**src/rtl/stall_pipe_consumer.sv**
```systemverilog
// Downstream consumer for one producer lane: a valid/stall pipeline with flush,
// followed by a sequence checker that counts transfers and step mismatches.
module stall_pipe_consumer #(
  parameter int DEPTH = 3,
  parameter int WIDTH = 32,
  parameter int STEP  = 2
) (
  input  logic             clk,
  input  logic             reset,
  input  logic             in_valid,
  input  logic [WIDTH-1:0] in_data,
  input  logic             in_flush,
  output logic             out_stall,
  input  logic             ds_stall,
  output logic             out_valid,
  output logic [WIDTH-1:0] out_data,
  output logic [31:0]      seq_count,
  output logic [15:0]      err_count,
  output logic             err_flag
);

  localparam logic [WIDTH-1:0] STEP_W = WIDTH'(STEP);

  logic [DEPTH-1:0] v_reg;
  logic [WIDTH-1:0] data_reg [DEPTH];
  logic [DEPTH-1:0] rdy;

  logic             transfer;
  logic             synced_reg;
  logic [WIDTH-1:0] expected_reg;
  logic [31:0]      seq_count_reg;
  logic [15:0]      err_count_reg;
  logic             err_flag_reg;

  // Stage gi can advance when any stage at or after it has a hole, or the tail drains.
  // Written as a flat reduction rather than a chained recurrence.
  generate
    for (genvar gi = 0; gi < DEPTH; gi++) begin : g_rdy
      assign rdy[gi] = !ds_stall || !(&v_reg[DEPTH-1:gi]);
    end
  endgenerate

  generate
    for (genvar gi = 0; gi < DEPTH; gi++) begin : g_stage
      if (gi == 0) begin : g_head
        always_ff @(posedge clk or posedge reset) begin
          if (reset) begin
            v_reg[gi]    <= 1'b0;
            data_reg[gi] <= '0;
          end else if (in_flush) begin
            v_reg[gi]    <= 1'b0;
          end else if (rdy[gi]) begin
            v_reg[gi]    <= in_valid;
            data_reg[gi] <= in_data;
          end
        end
      end else begin : g_body
        always_ff @(posedge clk or posedge reset) begin
          if (reset) begin
            v_reg[gi]    <= 1'b0;
            data_reg[gi] <= '0;
          end else if (in_flush) begin
            v_reg[gi]    <= 1'b0;
          end else if (rdy[gi]) begin
            v_reg[gi]    <= v_reg[gi-1];
            data_reg[gi] <= data_reg[gi-1];
          end
        end
      end
    end
  endgenerate

  assign out_stall = !rdy[0] && !in_flush;
  assign out_valid = v_reg[DEPTH-1] && !in_flush;
  assign out_data  = data_reg[DEPTH-1];
  assign transfer  = out_valid && !ds_stall;

  // The first value after reset or flush only establishes the expected sequence.
  always_ff @(posedge clk or posedge reset) begin
    if (reset) begin
      synced_reg    <= 1'b0;
      expected_reg  <= '0;
      seq_count_reg <= '0;
      err_count_reg <= '0;
      err_flag_reg  <= 1'b0;
    end else if (in_flush) begin
      synced_reg    <= 1'b0;
    end else if (transfer) begin
      seq_count_reg <= seq_count_reg + 32'd1;
      synced_reg    <= 1'b1;
      if (!synced_reg || out_data != expected_reg) begin
        expected_reg <= out_data + STEP_W;
      end else begin
        expected_reg <= expected_reg + STEP_W;
      end
      if (synced_reg && out_data != expected_reg) begin
        err_flag_reg <= 1'b1;
        if (err_count_reg != 16'hFFFF) begin
          err_count_reg <= err_count_reg + 16'd1;
        end
      end
    end
  end

  assign seq_count = seq_count_reg;
  assign err_count = err_count_reg;
  assign err_flag  = err_flag_reg;

endmodule

```
**config.mk**
```make
export PLATFORM = asap7
export DESIGN_NAME = stall_pipe_consumer
export DESIGN_NICKNAME = d
export VERILOG_FILES = /design/src/rtl/stall_pipe_consumer.sv
export SDC_FILE = /design/constraint.sdc
export NUM_CORES = 1
export LEC_CHECK = 0
export BUFFER_PORTS_ARGS = -buffer_cell BUFx4_ASAP7_75t_R
export CORE_ASPECT_RATIO = 2
export CORE_UTILIZATION = 45
export CORNER = TC
export CTS_CLUSTER_SIZE = 20
export DETAILED_ROUTE_END_ITERATION = 10
export GPL_ROUTABILITY_DRIVEN = 0
export PLACE_DENSITY = 0.75
export REMOVE_ABC_BUFFERS = 1
export SYNTH_ARGS = -nofsm -noshare
export SYNTH_HDL_FRONTEND = slang
export SYNTH_SLANG_ARGS = --single-unit
```
**constraint.sdc**
```tcl
# times in ps, capacitances in fF
create_clock -name clk -period 1462 [get_ports clk]
set_clock_uncertainty 15 [all_clocks]
set_input_delay 292.4 -clock clk [delete_from_list [all_inputs] [get_ports clk]]
set_output_delay 292.4 -clock clk [all_outputs]
set_load 5 [all_outputs]
```
# After elaboration in Yosys (flattened, before gate mapping)
# Cells that the tools add are included.
dict set report op_classes {
  n_addsub 4
  n_eq_ne 2
  muxes 9
  bitwise_logic 1
  reduce_logical 27
}
# op n
set op_table {}
lappend op_table {{$add A32 B2 Y32 const B} 2}
lappend op_table {{$add A32 B1 Y32 const B} 1}
lappend op_table {{$mux W32} 1}
lappend op_table {{$ne A32 B32 Y1} 1}
lappend op_table {{$add A16 B1 Y16 const B} 1}
lappend op_table {{$ne A16 B16 Y1 const B} 1}
lappend op_table {{$reduce_and A2 Y1} 5}
lappend op_table {{$mux W1} 8}
lappend op_table {{$reduce_bool A2 Y1} 4}
lappend op_table {{$logic_not A1 Y1} 7}
lappend op_table {{$reduce_and A3 Y1} 2}
lappend op_table {{$logic_and A1 B1 Y1} 4}
lappend op_table {{$logic_or A1 B1 Y1} 4}
lappend op_table {{$reduce_and A4 Y1} 1}
lappend op_table {{$not A1 Y1} 1}
dict set report totals {
  reg_bits 181
  inputBits 37
  output_inout_bits 83
}

# Logic depth before layout (Yosys ltp)
# Gate-level depths: netlist of the first run.
dict set report logic_depth {
  word_depth 5
  depth_mapped 9
  depth_no_buf 6
}

# Worst setup path after synthesis of the first run
# No wires, ideal clock.
dict set report synth_timing {
  kind {in2out}
  startpoint {in ds_stall}
  endpoint {out out_stall}
  t_arrival_ps 449.5
  t_required_ps 1154.6
  path_slack_ps 705.1
  cell_stages 6
  cell_sequence {INVx1 OR3x1 BUFx2 BUFx2 OR3x1 INVx1}
}
dict set report synth_via {
  elab_chain_cells 4
}
# element line_no
set synth_lines {}
lappend synth_lines {{from (decl)} 14} ;# input logic ds_stall,
lappend synth_lines {{$logic_not A1 Y1} 39} ;# assign rdy[gi] = !ds_stall || !(&v_reg[DEPTH-1:gi]);
lappend synth_lines {{$logic_or A1 B1 Y1} 39}
lappend synth_lines {{$logic_not A1 Y1} 73} ;# assign out_stall = !rdy[0] && !in_flush;
lappend synth_lines {{$logic_and A1 B1 Y1} 73}
lappend synth_lines {{to (decl)} 13} ;# output logic out_stall,
# No other way between the ends.

# Worst setup path in the final report of the first run
# Same ends and word-level chain as after synthesis.

==> impl_metrics.ini, run 1 <==
[yosys]
ys_seq_area_share_pct = 52.4
syn-instance-count = 840
ys_top_cells_by_area = DFFASRHQNx1 52%, XNOR2x2 6.0%, OA21x2 5.7%
yosysWarningCount = 1
synth_top_area_share_pct = 52.4
syn_area_um2 = 131
synth.distinct_cells = 27
yosysTopAreaCell = DFFASRHQNx1
ys_seq_elements = 181
syn_area_per_cell_um2 = 0.156

[power_and_ir_drop]
seq_power_share_pct = 40.2
p_int_uw = 300
power_switching_uw = 131
p_leak_nw = 110
power_density_nw_per_um2 = 2720
combPwrFrac_pct = 24.5
pwr-share-clk_pct = 35.4
total_power_uw = 431
switching_share_pct = 30.4
ir_drop_mv = 1.08

[finish]
final-instance-count-excl-fill = 1283
n_antenna_cell = 0
seqCellArea_um2 = 68.6
final_cell_mix = 181 x DFFASRHQNx1, 181 x TIEHIx1, 119 x BUFx4
multi_input_area_um2 = 52.7
syn2layout_area_growth_pct = 21.0
largest_register_ffs = 64
num-nets-final = 1130
drive_gt1_share_pct = 30.3
fin_area_um2 = 159
fillCellCount = 1395

[floorplan]
dieArea_um2 = 367
placeableCoreArea_um2 = 288
ios = 120
start_util_pct = 45.5
die_h_um = 26.1
die_x_um = 14.1
row_count = 89

[detailed_routing]
drtIter0Drc = 117
vias_per_cell = 6.35
dr_wl_m4_um = 235
drc = 0
wl_per_cell_um = 1.81
dr_total_vias = 8150
first_pass_iters = 4
wl_m2_um = 893
ant_nets = 0
wl_m3_um = 1140
routed_wl_um = 2320
routed.top_layer = M5

[timing]
finalSetupViolCount = 0
slew_headroom_pct = 7.22
period_share_pct = 50.5
drv_slew = 0
finalHoldViolCount = 0
tightestPinTransition_ps = 297
fin_tns_setup_ps = 0
fin_ws_ps = 724
fin_crit_ps = 738
max_freq_mhz = 1350
rsz0062_at_grt = false

[global_routing]
grt_pass1_vias = 7626
grt_usage_pct = 7.98
grt_max_degree = 137
grt.overflow.total = 0
grt_pass1_wl_um = 3790

[place]
dp_hpwl_um = 1610
dp_cells = 1252
portBuffers = 119
placedInstanceArea_um2 = 152
dpl_worst_slack_ps = 724

[critical_path]
crit_required_ps = 1155
worstPathMaxFanout = 4
arrival_ps = 431
cp-start-kind = input pin
path_class = in2out
worst_setup_path_end_kind = output pin
r2r_setup_slack_ps = 1029

[clock_network]
clockBufferDepth = 2
insertion_delay_ps = 85
cts_max_level = 4
tritoncts = done
clk_pin_slew_worst_paths_ps = 13
clockRootBuffer = BUFx8
holdBufCountCts = 0
postCtsResizedCells = 0
clock_sinks = 181
cts_buffers = 17
cts_setup_buffers = 0

[flow_run]
drv_cap = 0

[run_status]
status = complete, no violations

[worst_hold_path]
worstHoldPathType = reg2reg
==> synth_stat cells <==
master,n
AND2x2,12
AND3x1,42
AND4x1,8
AND5x1,5
AO21x1,31
AO31x2,1
AOI21x1,33
BUFx2,70
BUFx6f,1
DFFASRHQNx1,181
INVx1,99
NAND2x1,72
NOR2x1,31
OA211x2,2
OA21x2,73
OA31x2,1
OAI21x1,21
OR2x2,5
OR3x1,33
OR3x2,1
OR4x1,23
OR4x2,1
OR5x1,9
TIEHIx1,1
XNOR2x1,2
XNOR2x2,49
XOR2x2,33
==> per-stage QoR <==
stage	hold WS (ps)	utilization, %
CTS	44.8	55.0
global route	45.8	55.0
global placement	44.5	52.6
floorplan	42.9	-
finish	44.2	55.0
detailed placement	45.0	52.6
==> routing by layer <==
metal | up-vias | global-route usage (%)
M7 | - | 0
M6 | 0 | 0
M5 | 0 | 2.43
M4 | 52 | 2.75
M3 | 486 | 15.4
M2 | 4583 | 18.9
M1 | 3029 | -
==> path summary, 6_finish.rpt <==
| check | startpoint | to | cells after the start |
|---|---|---|---|
| setup / recovery | ds_stall | out_stall | 6 |
| hold / removal | data_reg[47] | data_reg[47] | 1 |
| setup reg to reg | out_data[11] | err_count[14] | 6 |
| hold reg to reg | data_reg[47] | data_reg[47] | 1 |
| max in group asynchronous | reset | data_reg[73] | 3 |
| min in group asynchronous | reset | err_count[11] | 2 |
==> power by group through the flow <==
stage	registers, mW	clock network [mW]	logic, mW
2_1_floorplan	0.174	0	0.0829
3_3_place_gp	0.175	0	0.104
3_5_place_dp	0.175	0	0.105
4_1_cts	0.173	0.154	0.106
5_1_grt	0.175	0.159	0.110
6_report	0.173	0.152	0.105
==> cell families (layout without fill, tap and decap cells) <==
| logic type | count (synthesis) | after routing | share of synthesized area (%) |
|---|---|---|---|
| buffers and inverters | 170 | 255 | 7.31 |
| XOR/XNOR | 84 | 84 | 10.3 |
| AO/OA/AOI/OAI | 162 | 162 | 13.1 |
| other | 1 | 181 | 0.0334 |
| flip-flops | 181 | 181 | 52.4 |
| AND/OR/NAND/NOR | 242 | 242 | 16.9 |
==> critical path, cell delays in order <==
cell   delay [ps]
BUFx4          21
INVx1          14
OR3x1          35
OR3x1          31
INVx1           9
BUFx4          28
==> cell type report <==
| cell class | instances | area share, % |
|---|---|---|
| clock buffers | 22 | 3.87 |
| clock inverters | 9 | 0.524 |
| inverters | 99 | 2.76 |
| multi-input cells | 488 | 33.3 |
| flip-flops and latches | 181 | 43.3 |
| well taps | 178 | 3.27 |
| tie cells | 181 | 4.99 |
| repair buffers | 125 | 8.03 |
Note: power is estimated with default switching activity, not from simulation.
==> run 2: changes to the inputs <==
- ABC_AREA: not set -> 1
- PLACE_DENSITY: 0.75 -> 0.74
- clock period: 1462 -> 740 ps (I/O delays scaled with it)
==> run 2 against run 1 <==
  * Power up 93%
  * Register-to-register slack got worse by 680 ps
  * Clock power is 110% higher
  * Hold slack worse by 3.8 ps
  * Die area is 12% higher
  * Setup slack got worse by 420 ps
  * Sequential cell count is the same
  * First-iteration DRC count is 73% higher
  * Routed wire length up 17%
==> impl_metrics.ini, run 2 <==
[detailed_routing]
wl_m3_um = 1530
routed.top_layer = M5
wl_m2_um = 911
dr_wl_m4_um = 185
ant_nets = 0
first_pass_iters = 4
wl_per_cell_um = 1.82
vias_per_cell = 6.09
drtIter0Drc = 202
drc = 0
dr_total_vias = 9070
routed_wl_um = 2710

[place]
placedInstanceArea_um2 = 169
portBuffers = 119
dp_hpwl_um = 2050

[clock_network]
clock_sinks = 181
clockBufferDepth = 2
holdBufCountCts = 0
cts_setup_buffers = 0
cts_buffers = 17
postCtsResizedCells = 0
tritoncts = done
clk_pin_slew_worst_paths_ps = 14
insertion_delay_ps = 82
cts_max_level = 4
clockRootBuffer = BUFx8

[worst_hold_path]
worstHoldPathType = reg2reg
holdCritStartpoint = err_flag
holdPathStages = 1

[timing]
max_freq_mhz = 2300
drv_slew = 0
fin_tns_setup_ps = 0
rsz0062_at_grt = false
finalHoldViolCount = 0
period_share_pct = 58.7
tightestPinTransition_ps = 220
finalSetupViolCount = 0
fin_crit_ps = 434
slew_headroom_pct = 31.1

[finish]
fillCellCount = 1683
num-nets-final = 1325
seqCellArea_um2 = 68.6
largest_register_ffs = 64
drive_gt1_share_pct = 25.7
final_cell_mix = 181 x DFFASRHQNx1, 181 x TIEHIx1, 154 x NOR2x1
syn2layout_area_growth_pct = 19.1
final_core_util_pct = 54.3
n_antenna_cell = 0
fin_area_um2 = 176
multi_input_area_um2 = 67.7

[critical_path]
cp-start-kind = flop
r2r_start = v_reg[2]
path_class = reg2out
arrival_ps = 271
r2r_cells = 9
worst_setup_path_end_kind = output pin
critPathLaunch = v_reg[2]
worstPathMaxFanout = 3
crit_required_ps = 577

[yosys]
synth_top_area_share_pct = 46.3
async_flop_share_pct = 100
yosysTopAreaCell = DFFASRHQNx1
ys_seq_elements = 181
synth.distinct_cells = 36
ys.flop_type = DFFASRHQNx1
yosysWarningCount = 1
syn_area_um2 = 148
ys_seq_area_share_pct = 46.3
syn_area_per_cell_um2 = 0.144
yosysMostFrequentCell = DFFASRHQNx1
ys_top_cells_by_count = 181 x DFFASRHQNx1, 154 x NOR2x1, 133 x INVx1
ys_top_cells_by_area = DFFASRHQNx1 46%, NOR2x1 9.1%, XOR2x2 8.1%
syn-instance-count = 1030

[flow_run]
drv_cap = 0

[power_and_ir_drop]
p_leak_nw = 124
p_int_uw = 565
pwr-share-clk_pct = 37.6
seq_power_share_pct = 38.0
total_power_uw = 830
power_density_nw_per_um2 = 4700
combPwrFrac_pct = 24.4
ir_drop_mv = 1.94
switching_share_pct = 31.9
power_switching_uw = 265

[global_routing]
grt_pass1_vias = 8718
grt_max_degree = 83
grt_pass1_wl_um = 4330
grt_usage_pct = 8.19
grt.overflow.total = 0

[floorplan]
dieArea_um2 = 410
placeableCoreArea_um2 = 325
start_util_pct = 45.6
die_x_um = 14.8
ios = 120
die_h_um = 27.7
row_count = 94

[run_status]
status = complete, no violations
==> run 2: cell count changes in the layout (fill, tap and decap cells not counted), moves of 14 or more <==
cell / before / now
OA21x2: 73 / 37
NAND3x1: 0 / 17
AO21x1: 31 / 89
OR4x1: 23 / 3
XNOR2x2: 49 / 4
OR3x1: 33 / 6
INVx1: 98 / 132
NOR2x1: 31 / 154
NAND2x1: 72 / 103
XOR2x2: 33 / 75
AOI21x1: 33 / 19
AND3x1: 42 / 23
AND2x2: 12 / 30
==> run 2: metal layers <==
layer  global-route usage (%)  vias to the layer above
M5                       2.68                        0
M4                       2.60                       76
M2                       15.6                     5150
M6                          0                        0
M7                          0                        -
M1                          -                     3501
M3                       18.8                      343
==> run 2: cell type report <==
| cell class | count | share of cell area, % |
|---|---|---|
| Inverter | 139 | 3.56 |
| Clock buffer | 25 | 3.69 |
| Multi-Input combinational cell | 640 | 38.4 |
| Timing Repair Buffer | 128 | 7.50 |
| Sequential cell | 181 | 38.9 |
| Tie cell | 181 | 4.49 |
| Tap cell | 188 | 3.11 |
| Clock inverter | 7 | 0.405 |
==> run 2: worst paths after layout <==
kind	slack [ps]	endpoint
max	306	out_stall
min	40	err_flag
min reg2reg	40	err_flag
max reg2reg	345	err_count[6]
max in group asynchronous	434	data_reg[93]
min in group asynchronous	93	out_data[3]
==> run 2: logic make-up (layout without fill, tap and decap cells) <==
group	count (synthesis)	in the layout	share of synthesized area, %
simple gates	370	370	24.0
buf+inv	208	299	8.00
xor+xnor	81	81	8.79
flops	181	181	46.3
other cells	1	181	0.0295
compound gates	189	189	12.9
==> run 2: critical path, cell delays in order, from the launching register on <==
cell         delay [ps]
DFFASRHQNx1          76
INVx1                21
AND3x1               33
AND3x1               30
BUFx4                31
==> run 2: power by group through the flow <==
| stage | logic (mW) | clock network (mW) | registers (mW) |
|---|---|---|---|
| after detailed placement | 0.203 | 0 | 0.320 |
| after global routing | 0.213 | 0.324 | 0.318 |
| after floorplan | 0.166 | 0 | 0.315 |
| final | 0.203 | 0.312 | 0.315 |
| after global placement | 0.202 | 0 | 0.319 |
| after CTS | 0.204 | 0.315 | 0.316 |
==> run 2: metrics by stage <==
step,setup WS [ps],std cells,hold slack (ps)
2_1_floorplan,82.6,1141,38.9
3_3_place_gp,226,1456,41.4
3_5_place_dp,221,1456,40.7
4_1_cts,303,1488,40.9
5_1_grt,295,1489,42.8
6_report,306,1489,40.4
==> run 3: changes to the inputs <==
- clock period: 740 -> 430 ps (I/O delays scaled with it)
==> run 3 against run 2 <==
  * Hold slack lost 25 ps
  * Design area rose by 0.39%
  * Global-route usage rose by 0.20 points
  * First-iteration DRC count is 26% lower
  * Die area is the same
  * Core utilization increased by 0.21 points
  * Routed wire length up 1.8%
  * Critical path depth unchanged
  * Clock power grew 65%
  * Critical endpoint unchanged
  * Setup slack worse by 250 ps
  * Count of clock-buffer cells in the layout shrank 2
  * Sequential share of layout area is 0.15 points lower
==> impl_metrics.ini, run 3 (synthesized netlist as in run 2, its figures left out) <==
[floorplan]
dieArea_um2 = 410
ios = 120
die_x_um = 14.8
start_util_pct = 45.6
row_count = 94
placeableCoreArea_um2 = 325
die_h_um = 27.7

[clock_network]
clock_sinks = 181
tritoncts = done
insertion_delay_ps = 81
clk_pin_slew_worst_paths_ps = 13
holdBufCountCts = 0
cts_max_level = 4
cts_buffers = 17
clockRootBuffer = BUFx8
postCtsResizedCells = 0
cts_setup_buffers = 0
clockBufferDepth = 2

[timing]
max_freq_mhz = 2660
fin_ws_ps = 54.5
period_share_pct = 87.3
rsz0062_at_grt = false
finalHoldViolCount = 0
slew_headroom_pct = 49.6
drv_slew = 0
fin_crit_ps = 375
tightestPinTransition_ps = 161
finalSetupViolCount = 0

[detailed_routing]
dr_total_vias = 8999
routed_wl_um = 2760
drc = 0
ant_nets = 0
wl_per_cell_um = 1.84
first_pass_iters = 3
vias_per_cell = 6.01
drtIter0Drc = 149

[finish]
final_core_util_pct = 54.5
syn2layout_area_growth_pct = 19.6
largest_register_ffs = 64
drive_gt1_share_pct = 26.2
final_cell_mix = 181 x DFFASRHQNx1, 181 x TIEHIx1, 154 x NOR2x1
final-instance-count-excl-fill = 1497
num-nets-final = 1336
n_antenna_cell = 0

[global_routing]
grt_usage_pct = 8.39
grt_pass1_wl_um = 4420
grt_pass1_vias = 8971
grt.overflow.total = 0
grt_max_degree = 50

[critical_path]
worstPathMaxFanout = 3
critPathLaunch = v_reg[2]
path_class = reg2out
r2r_cells = 9
arrival_ps = 274
reg2reg_to = err_count[5]
r2r_setup_slack_ps = 58
crit_required_ps = 329
r2r_start = err_count[0]
cp-start-kind = flop
worst_setup_path_end_kind = output pin

[place]
dp_hpwl_um = 2160
dpl_worst_slack_ps = 48.2
portBuffers = 119
dp_cells = 1468

[run_status]
status = complete, no violations

[worst_hold_path]
worstHoldPathType = in2async

[flow_run]
drv_cap = 0

[power_and_ir_drop]
power_density_nw_per_um2 = 7970
total_power_mw = 1.41
ir_drop_mv = 2.81
p_leak_nw = 125
-- run 3: cell count changes in the layout (fill, tap and decap cells not counted) --
| cell | delta |
|---|---|
| BUFx3 | +8 |
| BUFx6f | +4 |
| BUFx10 | -3 |
| INVx6 | -3 |
| BUFx2 | -2 |
| BUFx8 | +2 |
| INVx3 | +1 |
| INVx4 | +1 |
-- run 3: layout make-up --
type | count | area, µm²
clock buffer | 23 | 6.31
fill | 1715 | 148
inverter | 139 | 6.28
tie | 181 | 7.92
tap | 188 | 5.48
timing repair buffer | 139 | 14.3
sequential | 181 | 68.6
multi-input combinational | 640 | 67.7
clock inverter | 6 | 0.525
-- run 3: worst max-delay path, stage by stage, from the launching register on --
cell and delay [ps]:
DFFASRHQNx1 75, INVx1 22, AND3x1 33, AND3x1 32
BUFx4 33
-- run 3: how the worst max path moves through the flow --
stage                             to  slack [ps]  depth (start not counted)
global placement       seq_count[16]          54                          8
floorplan               data_reg[32]        -165                          1
global route            err_count[5]          41                          9
finish                     out_stall          55                          4
detailed placement  expected_reg[11]          48                          7
CTS                        out_stall          52                          4
-- run 3: power breakdown --
| group | switching, mW | internal [mW] |
|---|---|---|
| Combinational | 0.178 | 0.179 |
| Sequential | 0.0671 | 0.472 |
| Clock | 0.201 | 0.314 |
| Total | 0.446 | 0.964 |
-- run 3: per-layer routing --
metal / track usage (%) / vias to the layer above / share of wire [%] / wire, µm
M4: 2.83 / 71 / 7.7 / 213
M6: 0 / 0 / 0 / 0
M7: 0 / - / 0 / 0
M5: 2.73 / 0 / 3.3 / 90
M1: - / 3520 / - / -
M2: 15.2 / 5071 / 31 / 866
M3: 19.8 / 337 / 58 / 1590
-- run 3: stage by stage --
step | setup TNS (ps) | hold slack [ps] | area, µm²
4_1_cts | 0 | 15.5 | 177
3_3_place_gp | 0 | 40.8 | 170
5_1_grt | 0 | 14.4 | 177
6_report | 0 | 15.0 | 177
3_5_place_dp | 0 | 41.1 | 170
2_1_floorplan | -30621 | 38.9 | 150
